===== src/rtl/spi_target_pkg.sv =====
// Shared types and constants for the SPI mode-0 target.
//   state_t     : byte-engine state (IDLE, LOAD, SHIFT)
//   BYTE_W      : width of one SPI byte
//   SYNC_STAGES : flops used to bring each external SPI pin into the clk domain
package spi_target_pkg;

  typedef enum logic [1:0] {
    IDLE,
    LOAD,
    SHIFT
  } state_t;

  localparam int BYTE_W      = 8;
  localparam int SYNC_STAGES = 2;

endpackage


===== src/rtl/spi_target_fifo.sv =====
// Synchronous first-word fall-through FIFO, used for the RX and TX byte queues.
//   clk, rst_n : clock, asynchronous active-low reset
//   push, din  : write din at the tail (ignored when full unless popping too)
//   pop        : drop the head entry (ignored when empty)
//   dout       : current head entry, reads as zero while empty
//   empty/full : occupancy status
module sync_fifo #(
  parameter int WIDTH = 8,
  parameter int DEPTH = 8
) (
  input  logic             clk,
  input  logic             rst_n,
  input  logic             push,
  input  logic             pop,
  input  logic [WIDTH-1:0] din,
  output logic [WIDTH-1:0] dout,
  output logic             empty,
  output logic             full
);

  localparam int AW = $clog2(DEPTH);
  localparam logic [AW:0] FULL_CNT = (AW + 1)'(DEPTH);

  logic [WIDTH-1:0] mem [DEPTH];
  logic [AW-1:0]    wr_ptr;
  logic [AW-1:0]    rd_ptr;
  logic [AW:0]      count;
  logic             pop_ok;
  logic             push_ok;

  assign empty   = (count == '0);
  assign full    = (count == FULL_CNT);
  assign pop_ok  = pop && !empty;
  // A pop in the same cycle frees a slot, so a push into a full FIFO still lands.
  assign push_ok = push && (!full || pop_ok);
  assign dout    = empty ? '0 : mem[rd_ptr];

  always_ff @(posedge clk) begin
    if (push_ok) begin
      mem[wr_ptr] <= din;
    end
  end

  // Pointers wrap naturally because DEPTH is a power of two.
  always_ff @(posedge clk or negedge rst_n) begin
    if (!rst_n) begin
      wr_ptr <= '0;
      rd_ptr <= '0;
      count  <= '0;
    end else begin
      if (push_ok) wr_ptr <= wr_ptr + AW'(1);
      if (pop_ok)  rd_ptr <= rd_ptr + AW'(1);
      case ({push_ok, pop_ok})
        2'b10:   count <= count + (AW + 1)'(1);
        2'b01:   count <= count - (AW + 1)'(1);
        default: count <= count;
      endcase
    end
  end

endmodule


===== src/rtl/spi_target.sv =====
// SPI mode-0 target: an external master exchanges bytes with the core through
// an RX FIFO (bytes received on MOSI) and a TX FIFO (bytes sent on MISO).
//   clk, rst_n                : system clock, asynchronous active-low reset
//   sck_in, cs_n_in, mosi_in  : external SPI pins, asynchronous to clk
//   miso_out, miso_oe         : MISO data and its output enable (high while selected)
//   rd, dout, rx_avail, rx_full   : core side of the RX FIFO (dout is the head)
//   wr, din, tx_empty, tx_full    : core side of the TX FIFO
//   overrun, underrun, clr_err    : sticky error flags and their clear pulse
module spi_target
  import spi_target_pkg::*;
#(
  parameter int                DEPTH     = 8,
  parameter logic [BYTE_W-1:0] IDLE_BYTE = 8'hFF
) (
  input  logic              clk,
  input  logic              rst_n,
  input  logic              sck_in,
  input  logic              cs_n_in,
  input  logic              mosi_in,
  output logic              miso_out,
  output logic              miso_oe,
  input  logic              rd,
  input  logic              wr,
  input  logic [BYTE_W-1:0] din,
  output logic [BYTE_W-1:0] dout,
  output logic              rx_avail,
  output logic              rx_full,
  output logic              tx_empty,
  output logic              tx_full,
  output logic              overrun,
  output logic              underrun,
  input  logic              clr_err
);

  localparam int              BIT_W    = $clog2(BYTE_W);
  localparam logic [BIT_W-1:0] LAST_BIT = BIT_W'(BYTE_W - 1);

  logic [SYNC_STAGES-1:0] sck_sync;
  logic [SYNC_STAGES-1:0] cs_sync;
  logic [SYNC_STAGES-1:0] mosi_sync;
  logic                   sck_d;
  logic                   cs_d;
  logic                   sck_s;
  logic                   cs_s;
  logic                   mosi_s;
  logic                   sck_rise;
  logic                   sck_fall;
  logic                   cs_fall;
  logic                   cs_rise;

  state_t            state;
  logic [BIT_W-1:0]  bit_cnt;
  logic              byte_done;
  logic [BYTE_W-1:0] shift_tx;
  logic [BYTE_W-1:0] shift_rx;

  logic [BYTE_W-1:0] tx_dout;
  logic [BYTE_W-1:0] next_tx;
  logic [BYTE_W-1:0] rx_byte;
  logic              rx_empty;
  logic              rx_push;
  logic              tx_pop;
  logic              reload;
  logic              do_load;
  logic              overrun_evt;
  logic              underrun_evt;

  // Synchronizers preset to the idle bus (SCK low, CS deasserted) so reset
  // release never looks like an edge.
  always_ff @(posedge clk or negedge rst_n) begin
    if (!rst_n) begin
      sck_sync  <= '0;
      cs_sync   <= '1;
      mosi_sync <= '0;
      sck_d     <= 1'b0;
      cs_d      <= 1'b1;
    end else begin
      sck_sync  <= {sck_sync[SYNC_STAGES-2:0], sck_in};
      cs_sync   <= {cs_sync[SYNC_STAGES-2:0], cs_n_in};
      mosi_sync <= {mosi_sync[SYNC_STAGES-2:0], mosi_in};
      sck_d     <= sck_sync[SYNC_STAGES-1];
      cs_d      <= cs_sync[SYNC_STAGES-1];
    end
  end

  assign sck_s    = sck_sync[SYNC_STAGES-1];
  assign cs_s     = cs_sync[SYNC_STAGES-1];
  assign mosi_s   = mosi_sync[SYNC_STAGES-1];
  assign sck_rise = sck_s && !sck_d;
  assign sck_fall = !sck_s && sck_d;
  assign cs_fall  = !cs_s && cs_d;
  assign cs_rise  = cs_s && !cs_d;

  // A byte boundary is the first SCK fall after the 8th rise; byte_done tells
  // it apart from the bit_cnt==0 state right after LOAD.
  assign reload       = (state == SHIFT) && sck_fall && (bit_cnt == '0) && byte_done;
  assign do_load      = !cs_rise && !cs_fall && ((state == LOAD) || reload);
  assign next_tx      = tx_empty ? IDLE_BYTE : tx_dout;
  assign tx_pop       = do_load && !tx_empty;
  assign underrun_evt = do_load && tx_empty;

  assign rx_byte     = {shift_rx[BYTE_W-2:0], mosi_s};
  assign rx_push     = !cs_rise && !cs_fall && (state == SHIFT) && sck_rise
                       && (bit_cnt == LAST_BIT);
  assign overrun_evt = rx_push && rx_full && !rd;
  assign rx_avail    = !rx_empty;

  sync_fifo #(.WIDTH(BYTE_W), .DEPTH(DEPTH)) u_rx_fifo (
    .clk   (clk),
    .rst_n (rst_n),
    .push  (rx_push),
    .pop   (rd),
    .din   (rx_byte),
    .dout  (dout),
    .empty (rx_empty),
    .full  (rx_full)
  );

  sync_fifo #(.WIDTH(BYTE_W), .DEPTH(DEPTH)) u_tx_fifo (
    .clk   (clk),
    .rst_n (rst_n),
    .push  (wr),
    .pop   (tx_pop),
    .din   (din),
    .dout  (tx_dout),
    .empty (tx_empty),
    .full  (tx_full)
  );

  // Byte engine. CS edges take priority over everything else; a CS fall seen
  // mid-transfer simply restarts through LOAD. A new error outranks clr_err.
  always_ff @(posedge clk or negedge rst_n) begin
    if (!rst_n) begin
      state     <= IDLE;
      bit_cnt   <= '0;
      byte_done <= 1'b0;
      shift_tx  <= '0;
      shift_rx  <= '0;
      miso_out  <= 1'b1;
      miso_oe   <= 1'b0;
      overrun   <= 1'b0;
      underrun  <= 1'b0;
    end else begin
      overrun  <= (overrun && !clr_err) || overrun_evt;
      underrun <= (underrun && !clr_err) || underrun_evt;

      if (cs_rise) begin
        state     <= IDLE;
        miso_oe   <= 1'b0;
        miso_out  <= 1'b1;
        bit_cnt   <= '0;
        byte_done <= 1'b0;
      end else if (cs_fall) begin
        state     <= LOAD;
        bit_cnt   <= '0;
        byte_done <= 1'b0;
      end else begin
        case (state)
          IDLE: ;
          LOAD: begin
            shift_tx  <= next_tx;
            miso_out  <= next_tx[BYTE_W-1];
            miso_oe   <= 1'b1;
            bit_cnt   <= '0;
            byte_done <= 1'b0;
            state     <= SHIFT;
          end
          SHIFT: begin
            if (sck_rise) begin
              shift_rx  <= rx_byte;
              bit_cnt   <= bit_cnt + BIT_W'(1);
              byte_done <= (bit_cnt == LAST_BIT);
            end else if (sck_fall) begin
              if (bit_cnt != '0) begin
                miso_out <= shift_tx[LAST_BIT - bit_cnt];
              end else if (byte_done) begin
                shift_tx  <= next_tx;
                miso_out  <= next_tx[BYTE_W-1];
                byte_done <= 1'b0;
              end
            end
          end
          default: state <= IDLE;
        endcase
      end
    end
  end

endmodule


===== config.mk =====
export PLATFORM = ihp-sg13g2
export DESIGN_NAME = spi_target
export DESIGN_NICKNAME = d
export VERILOG_FILES = /design/src/rtl/spi_target_pkg.sv /design/src/rtl/spi_target_fifo.sv /design/src/rtl/spi_target.sv
export SDC_FILE = /design/constraint.sdc
export NUM_CORES = 1
export LEC_CHECK = 0
export BUFFER_PORTS_ARGS = -buffer_cell sg13g2_buf_4
export CORE_UTILIZATION = 55
export DETAILED_ROUTE_END_ITERATION = 16
export GPL_ROUTABILITY_DRIVEN = 0
export PLACE_DENSITY = 0.87
export RECOVER_POWER = 25
export SLEW_MARGIN = 5
export SYNTH_ARGS = -nofsm -noshare
export SYNTH_HDL_FRONTEND = slang
export SYNTH_SLANG_ARGS = --single-unit
export TNS_END_PERCENT = 30

===== constraint.sdc =====
create_clock -name clk -period 4 [get_ports clk]
set_clock_uncertainty 0.15 [all_clocks]
set_input_delay 0.2 -clock clk [delete_from_list [all_inputs] [get_ports clk]]
set_output_delay 0.2 -clock clk [all_outputs]
set_load 0.005 [all_outputs]

# Word level (Yosys, flattened, before mapping)
# Memories as Yosys holds them, arrays and structs flattened.
# Index checks and enable logic that the tools add are counted.
# word_totals
regBits,53
mem_bits_rw,128
n_memories,2
# memory_table
name,depth,word_bits,read_ports,rd_ports_with_merged_regs,write_ports,line_no,source
u_rx_fifo.mem,8,8,1,0,1,spi_target_fifo.sv:24,logic [WIDTH-1:0] mem [DEPTH];
u_tx_fifo.mem,8,8,1,0,1,spi_target_fifo.sv:24,
# op_classes
addsub,10
order_cmp,1
eq_ne,21
mux,38
bitwise_logic,2
reduce_logical,57
# op_table
operator,n
$mux W8,6
$logic_and A1 B1 Y1,22
$mux W1,19
$pmux W4 S2,2
$pmux W8 S2,1
$add A3 B1 Y3 const B,5
$logic_not A1 Y1,12
$ne A5 B5 Y1 const B,2
$mux W3,3
$add A4 B1 Y4 const B,2
$eq A4 B4 Y1 const B,2
$logic_not A4 Y1,2
$ne A2 B2 Y1 const B,4
$reduce_bool A2 Y1,4
$sub A4 B1 Y4 const B,2
$reduce_and A7 Y1,1
$eq A2 B1 Y1 const B,3
$eq A2 B2 Y1 const B,3
$ne A3 B3 Y1 const B,2
$pmux W3 S2,1
$reduce_bool A3 Y1,2
$logic_or A1 B1 Y1,5
$reduce_and A5 Y1,1
$lt A3 B4 Y1 const B,1
18 further kinds,22

# Longest topological paths before layout
# Gate-level depths: netlist of the first run.
# logic_depth
ltp_word,13
ltp_mapped,9
ltp_nobuf,6

# Modules after synthesis
# Synthesis of the first run repeated with hierarchy kept, for this count alone.
# hier_totals
hier_cells,760
area_unflattened_um2,15777.2
# by_module_without_submodules
mod,instances,cells_per_inst,area_each_um2,seq_area_each_um2
sync_fifo (u_rx_fifo),1,311,6615.0,3625.2
sync_fifo (u_tx_fifo),1,314,6558.6,3625.2
spi_target,1,135,2603.6,1567.6

# Worst setup path after synthesis of the first run
# OpenSTA, ideal clock, no wires.
# synth_timing
kind,reg-to-reg
from,register bit_cnt[2]
to,memory u_rx_fifo.mem[0][1]
setup_ns,0.122
arrival_ns,1.334
required_time_ns,3.728
slack_ns,2.394
stages_incl_launch_ff,10
path_buffers,4
period_less_slack_ns,1.606
path_cell_list,dfrbpq_1 buf_4 and3_1 nand4_1 buf_1 a21o_1 buf_1 nor4_1 buf_1 mux2_1
# synth_via
elab_chain_len,5
# synth_rtl
element,line_no,source
"start, declared",spi_target.sv:52,logic [BIT_W-1:0] bit_cnt;
"start signal, assigned",spi_target.sv:171,bit_cnt <= bit_cnt + BIT_W'(1);
$eq A3 B3 Y1,spi_target.sv:104,&& (bit_cnt == LAST_BIT);
$logic_and A1 B1 Y1,spi_target.sv:104,
$logic_and A1 B1 Y1,spi_target_fifo.sv:35,assign push_ok = push && (!full || pop_ok);
$mux W1,spi_target_fifo.sv:39,if (push_ok) begin
$mux W1 (implied by the code),spi_target_fifo.sv:40,mem[wr_ptr] <= din;
"end, declared",spi_target_fifo.sv:24,
# No other way between the ends.

# Worst setup path after layout of the first run
# layout_timing
from,register state[1]
to,memory u_rx_fifo.mem[1][0]
# layout_via
elab_chain_len,7
# layout_rtl
element,line_no,source
"start, declared",spi_target.sv:51,state_t state;
"start signal, assigned",spi_target.sv:134,state <= IDLE;
"start signal, assigned",spi_target.sv:148,state <= IDLE;
"start signal, assigned",spi_target.sv:154,state <= LOAD;
$eq A2 B2 Y1,spi_target.sv:103,assign rx_push = !cs_rise && !cs_fall && (state == SHIFT) && sck_rise
$logic_and A1 B1 Y1 (2 in series),spi_target.sv:103,
$logic_and A1 B1 Y1,spi_target.sv:104,
$logic_and A1 B1 Y1,spi_target_fifo.sv:35,
$mux W1,spi_target_fifo.sv:39,
$mux W1 (implied by the code),spi_target_fifo.sv:40,
# No other way between the ends.

==> results of run 1 <==
[worst paths after layout]
kind / endpoint / depth (start not counted) / slack [ps]
worst max-delay path: u_rx_fifo.mem[1][0] / 5 / 1260
worst min-delay path: cs_sync[1] / 0 / 40
worst max register to register: u_rx_fifo.mem[1][0] / 5 / 1260
worst min register to register: cs_sync[1] / 0 / 40
max in group asynchronous: u_rx_fifo.rd_ptr[0] / 5 / 2480
min in group asynchronous: u_tx_fifo.wr_ptr[1] / 2 / 370
[routing by layer]
layer,wire [um],track usage [%],vias to the layer above
Metal4,811,0.130,2
Metal1,-,-,2753
Metal5,0,0,-
Metal3,10300,12.2,159
Metal2,14600,23.0,2554
[cells in the final DEF (no fill, tap or decap), types with 18 or more instances in the layout]
cell	count
a21oi_1	19
buf_1	37
buf_4	23
buf_8	33
dfrbpq_1	180
inv_1	37
mux2_1	141
mux4_1	31
nand2_1	21
nand2b_1	24
nand3_1	18
o21ai_1	20
tiehi	128
[metrics by stage]
step                area [um^2]  hold WS [ps]  setup slack (ps)
global placement          16400          34.8              1540
detailed placement        16400          35.6              1400
finish                    18200          41.7              1260
global route              18200          45.1              1050
floorplan                 16300          33.6              2390
CTS                       18200          43.1              1320
[registers in the layout (all words and copies together), names as in the netlist, 2 cells and up]
register	flops
sck_sync	2
u_tx_fifo.mem	64
u_tx_fifo.wr_ptr	3
state	2
u_tx_fifo.count	4
u_rx_fifo.mem	64
u_rx_fifo.rd_ptr	3
u_tx_fifo.rd_ptr	3
shift_tx	7
bit_cnt	3
cs_sync	2
u_rx_fifo.count	4
shift_rx	7
u_rx_fifo.wr_ptr	3
mosi_sync	2
[cells by family after synthesis]
family	count (synthesis)	synth area share (%)
flops	180	57.5
mux	172	24.4
simple gates	133	8.24
buf+inv	92	4.66
compound gates	56	3.66
xor+xnor	16	1.51
other cells	1	0.0473
[report_power, final]
part           switching (mW)  internal [mW]
clock network           0.571           1.20
registers               0.227           3.05
logic                   0.467          0.740
[cell usage after synthesis]
cell type,instances,area share (%)
nand3_1,18,1.1
a22oi_1,9,0.64
nor3_1,12,0.71
inv_1,25,0.89
xnor2_1,16,1.5
tiehi,1,0.047
nor2b_2,1,0.083
dfrbpq_1,180,57
or3_1,2,0.17
mux2_1,141,17
a21o_1,3,0.25
buf_4,9,0.85
nand3b_1,2,0.17
and3_1,3,0.25
nor2b_1,8,0.47
o21ai_1,20,1.2
and4_1,4,0.38
nor4_2,2,0.28
a21oi_1,19,1.1
nor4_1,6,0.43
buf_8,1,0.15
and2_1,9,0.53
nand2b_1,24,1.4
nand4_1,8,0.57
nand2_1,21,0.99
nor2_1,9,0.43
buf_1,51,2.4
or4_1,2,0.19
a221oi_1,5,0.47
mux4_1,31,7.7
or2_1,2,0.12
buf_2,6,0.35
[cell type report]
| cell class | count | area (um^2) | area share [%] |
|---|---|---|---|
| Inverter | 25 | 136 | 0.748 |
| Multi-Input combinational cell | 377 | 5780 | 31.8 |
| Clock inverter | 12 | 65.3 | 0.359 |
| Tie cell | 128 | 929 | 5.11 |
| Sequential cell | 180 | 8820 | 48.5 |
| Clock buffer | 49 | 1500 | 8.27 |
| Timing Repair Buffer | 82 | 949 | 5.22 |
[what timing repair did]
action / CTS / global route
gates resized for setup: 0 / 0
endpoints found under the hold margin: 82 / 0
hold buffers: 15 / 0
==> metrics.txt, run 1 <==
Post-CTS Repair Setup Buffers=0; PnR Total Power=between 6 and 7 mW; Final HPWL DP=17.9 mm; final setup violation count=0; Crit-path slowest cell=nor4_1; register bit total from synthesis=180; I/O Buffers=31; DRC=0; Die X-Extent=roughly 200 um; Worst Path Arrival=2830 ps; synth warn=1; Overflow after GRT=0; Final Cycle Share=68.4%; Fin. Hold Viols=0; Worst-Skew Late Latency=~370 ps; # clock sinks=180; # fillers=1098; die height=~200 um; crit start category=flop; First DRT Iteration DRCs=between 300 and 400; Slew HR=53.3%; RSZ-0062 raised after global routing=false; row count=43; worst-margin pin slew=1170 ps; routed vias=5468; HP Start=cs_sync[0]; maximum VDD drop=0.00435 V; Post-Syn Instances=between 600 and 700; Core Area=0.0271 mm^2; die area=0.0408 mm^2; max-fanout violation count=1; Final #Nets=859; critical path class=flop to flop; max cap viols=0; CTS tree=done; Total GRT Usage=8.53%; Critical Path Fanout Max=8; Tmin final=2740 ps; initial antenna violation count=0; Final Max Slew Viols=0; Hold/Removal Path Class=flop to flop; cell family with most CP delay=simple AND/OR/NAND/NOR gates; DR WL/cell=30.2 um; Worst Path Buf+Inv=0; DR vias/cell=6.41; synthesized area per cell=23.6 um^2; Worst EP required=4100 ps; largest net degree at the start of global routing=17; Crit Reg-Reg Startpoint=state[1]; TritonRoute pass-1 iters=5; n_taps=0; sequential area share after synthesis=57.5%; final non-filler cell total=853; Mapped Area=roughly 0.015 mm^2; cts bufs inserted=49; first-pass GRT wire length=40.7 mm; LEAKAGE=~700 nW; Initial Util=56.7%; setup TNS=0 ps; Post-Route WL=25.7 mm; Crit. Startpoint=state[1]; ANT cells=0; share of layout cells above drive strength 1=8.56%; Power Dens Cells=around 340 mW/mm^2; ordered list of cells on the worst path=nor2b_1 > nand4_1 > a21o_1 > nor4_1 > mux2_1; post-synthesis cell type count=32; failing checks=fanout limit; DP Cell Count=just under 800; clk buf depth=3; CTS root buf=buf_8; vias in the first global route=5763; CTS clock-pin slew for the worst setup and hold paths=approximately 30 ps; crit path capture type=flop; H-tree depth=5; status=complete, but fails checks; Fmax achieved=365 MHz; Layout area overhead=18.6%; CP max stage delay=roughly 910 ps; number of I/O pins=32; post-layout util=67.2%; DRT antenna net count=0
Note: power is estimated with default switching activity, not from simulation.
==> run 2, diff against run 1 <==
==> constraint.sdc (replaced) <==
create_clock -name clk -period 2.85 [get_ports clk]
set_clock_uncertainty 0.15 [all_clocks]
set_input_delay 0.1425 -clock clk [delete_from_list [all_inputs] [get_ports clk]]
set_output_delay 0.1425 -clock clk [all_outputs]
set_load 0.005 [all_outputs]
==> run 2 against run 1 <==
The flow still finishes with violations (fanout limit). Maximum frequency rose by 13%. Routed wire length rose by 1.9%. Clock power rose by 40%. Sequential power rose by 41%. Worst hold slack improved by 1.1 ps. Sequential share of layout area fell by 0.27 points. Critical path type unchanged. Critical endpoint is now u_tx_fifo.mem[3][6]. Largest power group unchanged.
==> metrics.txt, run 2 (synthesis gave the netlist of run 1 again) <==
n_taps=0; Critical Path Fanout Max=8; Overflow after GRT=0; Worst EP required=2940 ps; Worst-Skew Late Latency=370 ps; die area=0.0408 mm^2; CTS resizes=0; commonest non-fill, non-tap cell in the layout=dfrbpq_1; final non-filler cell total=865; I/O Buffers=31; share of layout cells above drive strength 1=8.67%; Power Dens Cells=481 mW/mm^2; CP endpoint=u_tx_fifo.mem[3][6]; worst-margin pin slew=685 ps; CTS root buf=buf_8; DRT antenna net count=0; CTS clock-pin slew for the worst setup and hold paths=30 ps; # fillers=1110; Total GRT Usage=8.62%; Layout area overhead=19.2%; post-route cell area=between 0.015 and 0.02 mm^2; PnR Total Power=around 9 mW; max cap viols=0; # clock sinks=180; HP Start=sck_sync[0]; number of I/O pins=32; wl on Metal2=about 15 mm; Final HPWL DP=about 18 mm; most frequent cells in the layout=dfrbpq_1, mux2_1, tiehi, buf_1, inv_1; final setup violation count=0; TritonRoute pass-1 iters=5; initial antenna violation count=0; row count=43; Final #Nets=871; Worst R2R Setup Slack=430 ps; Fin. Hold Viols=0; worst setup margin=roughly 430 ps; biggest regs=u_rx_fifo.mem: 64 flops, u_tx_fifo.mem: 64 flops; Register Area=0.00882 mm^2; maximum VDD drop=between 0.006 and 0.007 V; post-layout util=67.5%; RSZ-0062 raised after global routing=false; Worst Path Arrival=2510 ps; Metal4 routed WL=1.15 mm; FF-to-FF path depth=5; crit start category=flop; Final Cycle Share=between 80% and 90%; Slew HR=a little over 70%; placed inst area=0.0165 mm^2; LEAKAGE=697 nW; Core Area=about 0.027 mm^2; vias in the first global route=around 5800; setup TNS=0 ps; largest net degree at the start of global routing=17; Post-Route WL=26.2 mm; DR WL/cell=30.3 um; first-pass GRT wire length=between 40 and 50 mm; clk buf depth=3; max-fanout violation count=1; footprint of the multi-input gates=0.00580 mm^2; CTS tree=done; Metal3 WL=10.2 mm; die height=202 um; Crit Reg-Reg Startpoint=state[1]; Initial Util=56.7%; Final Max Slew Viols=0; Tmin final=2420 ps; Die X-Extent=202 um; crit path capture type=flop; DP Worst Slack=about 600 ps; ANT cells=0; First DRT Iteration DRCs=301; routed vias=roughly 5500; status=complete, but fails checks; failing checks=fanout limit; Fmax achieved=slightly above 400 MHz; DP Cell Count=789; Hold/Removal Path Class=flop to flop; Crit. Startpoint=state[1]; Hold WS=42.8 ps; DR vias/cell=6.41; critical path class=flop to flop; DRC=0; cts bufs inserted=49; H-tree depth=5; R2R Path End=u_tx_fifo.mem[3][6]
## run 2: worst max-delay path, stage by stage, from the launching register on
cell and delay (ps):
dfrbpq_1 260, nor2b_2 180, nand4_1 270, a221oi_1 510, nand3_1 660, mux2_1 260
## run 2: routing by layer
| metal | vias up | part of all wire (%) | GRT usage (%) |
|---|---|---|---|
| Metal1 | 2777 | - | - |
| Metal2 | 2577 | 57 | 23.6 |
| Metal3 | 190 | 39 | 12.0 |
| Metal4 | 2 | 4.4 | 0.260 |
| Metal5 | - | 0.10 | 0 |
## run 2: timing repair
action                                 4_1_cts  5_1_grt
endpoints found under the hold margin       82        0
hold buffers                                15        0
setup buffers                                0        0
## run 2: how the worst min path moves through the flow
| stage | to | slack [ps] | cells after the start |
|---|---|---|---|
| global route | sck_sync[1] | 50 | 0 |
| global placement | sck_sync[1] | 30 | 0 |
| finish | sck_sync[1] | 40 | 0 |
| CTS | sck_sync[1] | 40 | 0 |
| floorplan | mosi_sync[0] | 20 | 0 |
| detailed placement | sck_sync[1] | 40 | 0 |
## run 2: power by group
group	internal (mW)	switching, mW	total [mW]
Clock	1.68	0.796	2.47
Sequential	4.28	0.337	4.62
Combinational	1.04	0.667	1.71
## run 2: final cells by class
class | count | area share (%)
clock buffers | 49 | 8.23
clock inverters | 12 | 0.357
inverters | 25 | 0.744
multi-input cells | 377 | 31.7
flip-flops and latches | 180 | 48.2
tie cells | 128 | 5.08
repair buffers | 94 | 5.67
==> run 3, diff against run 2 <==
--- a/config.mk
+++ b/config.mk
@@ -9,7 +9,7 @@
 export CORE_UTILIZATION = 55
 export DETAILED_ROUTE_END_ITERATION = 16
 export GPL_ROUTABILITY_DRIVEN = 0
-export PLACE_DENSITY = 0.87
+export PLACE_DENSITY = 0.9
 export RECOVER_POWER = 25
 export SLEW_MARGIN = 5
 export SYNTH_ARGS = -nofsm -noshare
==> constraint.sdc (replaced) <==
create_clock -name clk -period 2.1 [get_ports clk]
set_clock_uncertainty 0.15 [all_clocks]
set_input_delay 0.105 -clock clk [delete_from_list [all_inputs] [get_ports clk]]
set_output_delay 0.105 -clock clk [all_outputs]
set_load 0.005 [all_outputs]
==> run 3 against run 2 <==
The flow still finishes with violations (fanout limit). Routed wire length decreased by 3.7%. Combinational power is 35% higher. Via count fell by 1.1%. Total power up 35%. Worst hold slack is essentially flat. Critical path depth rose by 2. Non-clock buffer count rose by 14. Final area grew 0.59%. Largest power group unchanged.
==> metrics.txt, run 3 (synthesis gave the netlist of run 1 again) <==
status=complete, but fails checks; failing checks=fanout limit; Die X-Extent=202 um; Critical Path Fanout Max=8; Post-Route WL=25.2 mm; worst-margin pin slew=427 ps; CTS tree=done; # clock sinks=180; Worst Path Arrival=a little over 2000 ps; cts bufs inserted=49; Final HPWL DP=16.8 mm; worst setup margin=150 ps; Post-CTS Repair Setup Buffers=0; critical path class=flop to flop; die area=0.0408 mm^2; Power Dens Cells=647 mW/mm^2; Final #Nets=approximately 890; routed vias=5483; vias in the first global route=a little under 6000; TritonRoute pass-1 iters=4; Tmin final=1950 ps; DR vias/cell=6.24; post-route cell area=about 0.018 mm^2; Core Area=0.0271 mm^2; DR WL/cell=28.7 um; final setup violation count=0; RSZ-0062 raised after global routing=false; post-layout util=about two thirds; share of layout cells above drive strength 1=9.22%; Layout area overhead=19.9%; LEAKAGE=between 600 and 700 nW; row count=43; Slew HR=between 80% and 90%; commonest non-fill, non-tap cell in the layout=dfrbpq_1; Crit Reg-Reg Startpoint=state[1]; most frequent cells in the layout=dfrbpq_1, mux2_1, tiehi, buf_1, inv_1; I/O Buffers=31; ANT cells=0; HP Start=sck_sync[0]; H-tree depth=5; Crit. Startpoint=state[1]; crit path capture type=flop; Final Cycle Share=between 90 and 100%; CTS clock-pin slew for the worst setup and hold paths=30 ps; max cap viols=0; setup TNS=0 ps; First DRT Iteration DRCs=311; placed inst area=0.0166 mm^2; # fillers=1092; Worst EP required=2190 ps; clk buf depth=3; Initial Util=56.7%; max-fanout violation count=1; Fmax achieved=about 510 MHz; DRT antenna net count=0; maximum VDD drop=0.00754 V; Worst-Skew Late Latency=370 ps; CTS root buf=buf_8; DP Worst Slack=220 ps; largest net degree at the start of global routing=17; die height=202 um; first-pass GRT wire length=40.0 mm; number of I/O pins=32; Fin. Hold Viols=0; n_taps=0; initial antenna violation count=0; Hold/Removal Path Class=flop to flop; Total GRT Usage=8.34%; Overflow after GRT=0; crit start category=flop; DRC=0; Final Max Slew Viols=0; biggest regs=u_rx_fifo.mem: 64 flops, u_tx_fifo.mem: 64 flops
==> run 3: cell types whose count changed in the layout (fill, tap and decap cells not counted), sizes merged <==
| cell | delta |
|---|---|
| dlygate4sd2 | -3 |
| buf | +17 |
==> run 3: what timing repair did <==
action / 4_1_cts / 5_1_grt
hold buffers: 15 / 0
gates resized for setup: 0 / 0
hold endpoints to repair: 87 / 0
==> run 3: through the flow <==
step                      total power [mW]  hold WS, ps  cells
after floorplan                       7.99        -12.8    777
after global placement                8.41         35.1    803
after detailed placement              8.48         34.8    803
after CTS                             11.9         24.3    879
after global routing                  12.3         48.5    879
final                                 11.9         42.8    879
==> run 3: area by class of cell <==
class | instances | area [um^2] | share of cell area, %
sequential | 180 | 8820 | 47.9
timing repair buffer | 108 | 1140 | 6.21
clock inverter | 12 | 65.3 | 0.355
tie | 128 | 929 | 5.05
multi-input combinational | 377 | 5800 | 31.5
inverter | 25 | 136 | 0.740
clock buffer | 49 | 1500 | 8.18
==> run 3: worst paths after layout <==
check	endpoint	cells after the start	slack, ps
setup reg to reg	u_tx_fifo.mem[0][3]	7	150
hold reg to reg	sck_sync[1]	0	40
setup / recovery	u_tx_fifo.mem[0][3]	7	150
min in group asynchronous	byte_done	3	350
hold / removal	sck_sync[1]	0	40
max in group asynchronous	shift_tx[0]	4	1140
==> run 3: routing by layer <==
metal   GRT usage (%)  up-vias  wire [um]
Metal5              0        -          7
Metal4          0.141        2        643
Metal3           12.1      128      10200
Metal2           22.3     2552      14300
Metal1              -     2801          -
==> run 3: worst max-delay path, stage by stage (launching register included) <==
cell and delay [ps]:
dfrbpq_1 260, nor2b_2 180, nand4_1 170, a221oi_1 350, buf_1 190, nand3_1 160, buf_1 180, mux2_1 180
==> run 3: report_power, final <==
| part | switching (mW) | internal [mW] | total, mW |
|---|---|---|---|
| Sequential | 0.409 | 5.81 | 6.22 |
| Combinational | 0.883 | 1.42 | 2.30 |
| Clock | 1.11 | 2.28 | 3.39 |
| Total | 2.40 | 9.50 | 11.9 |
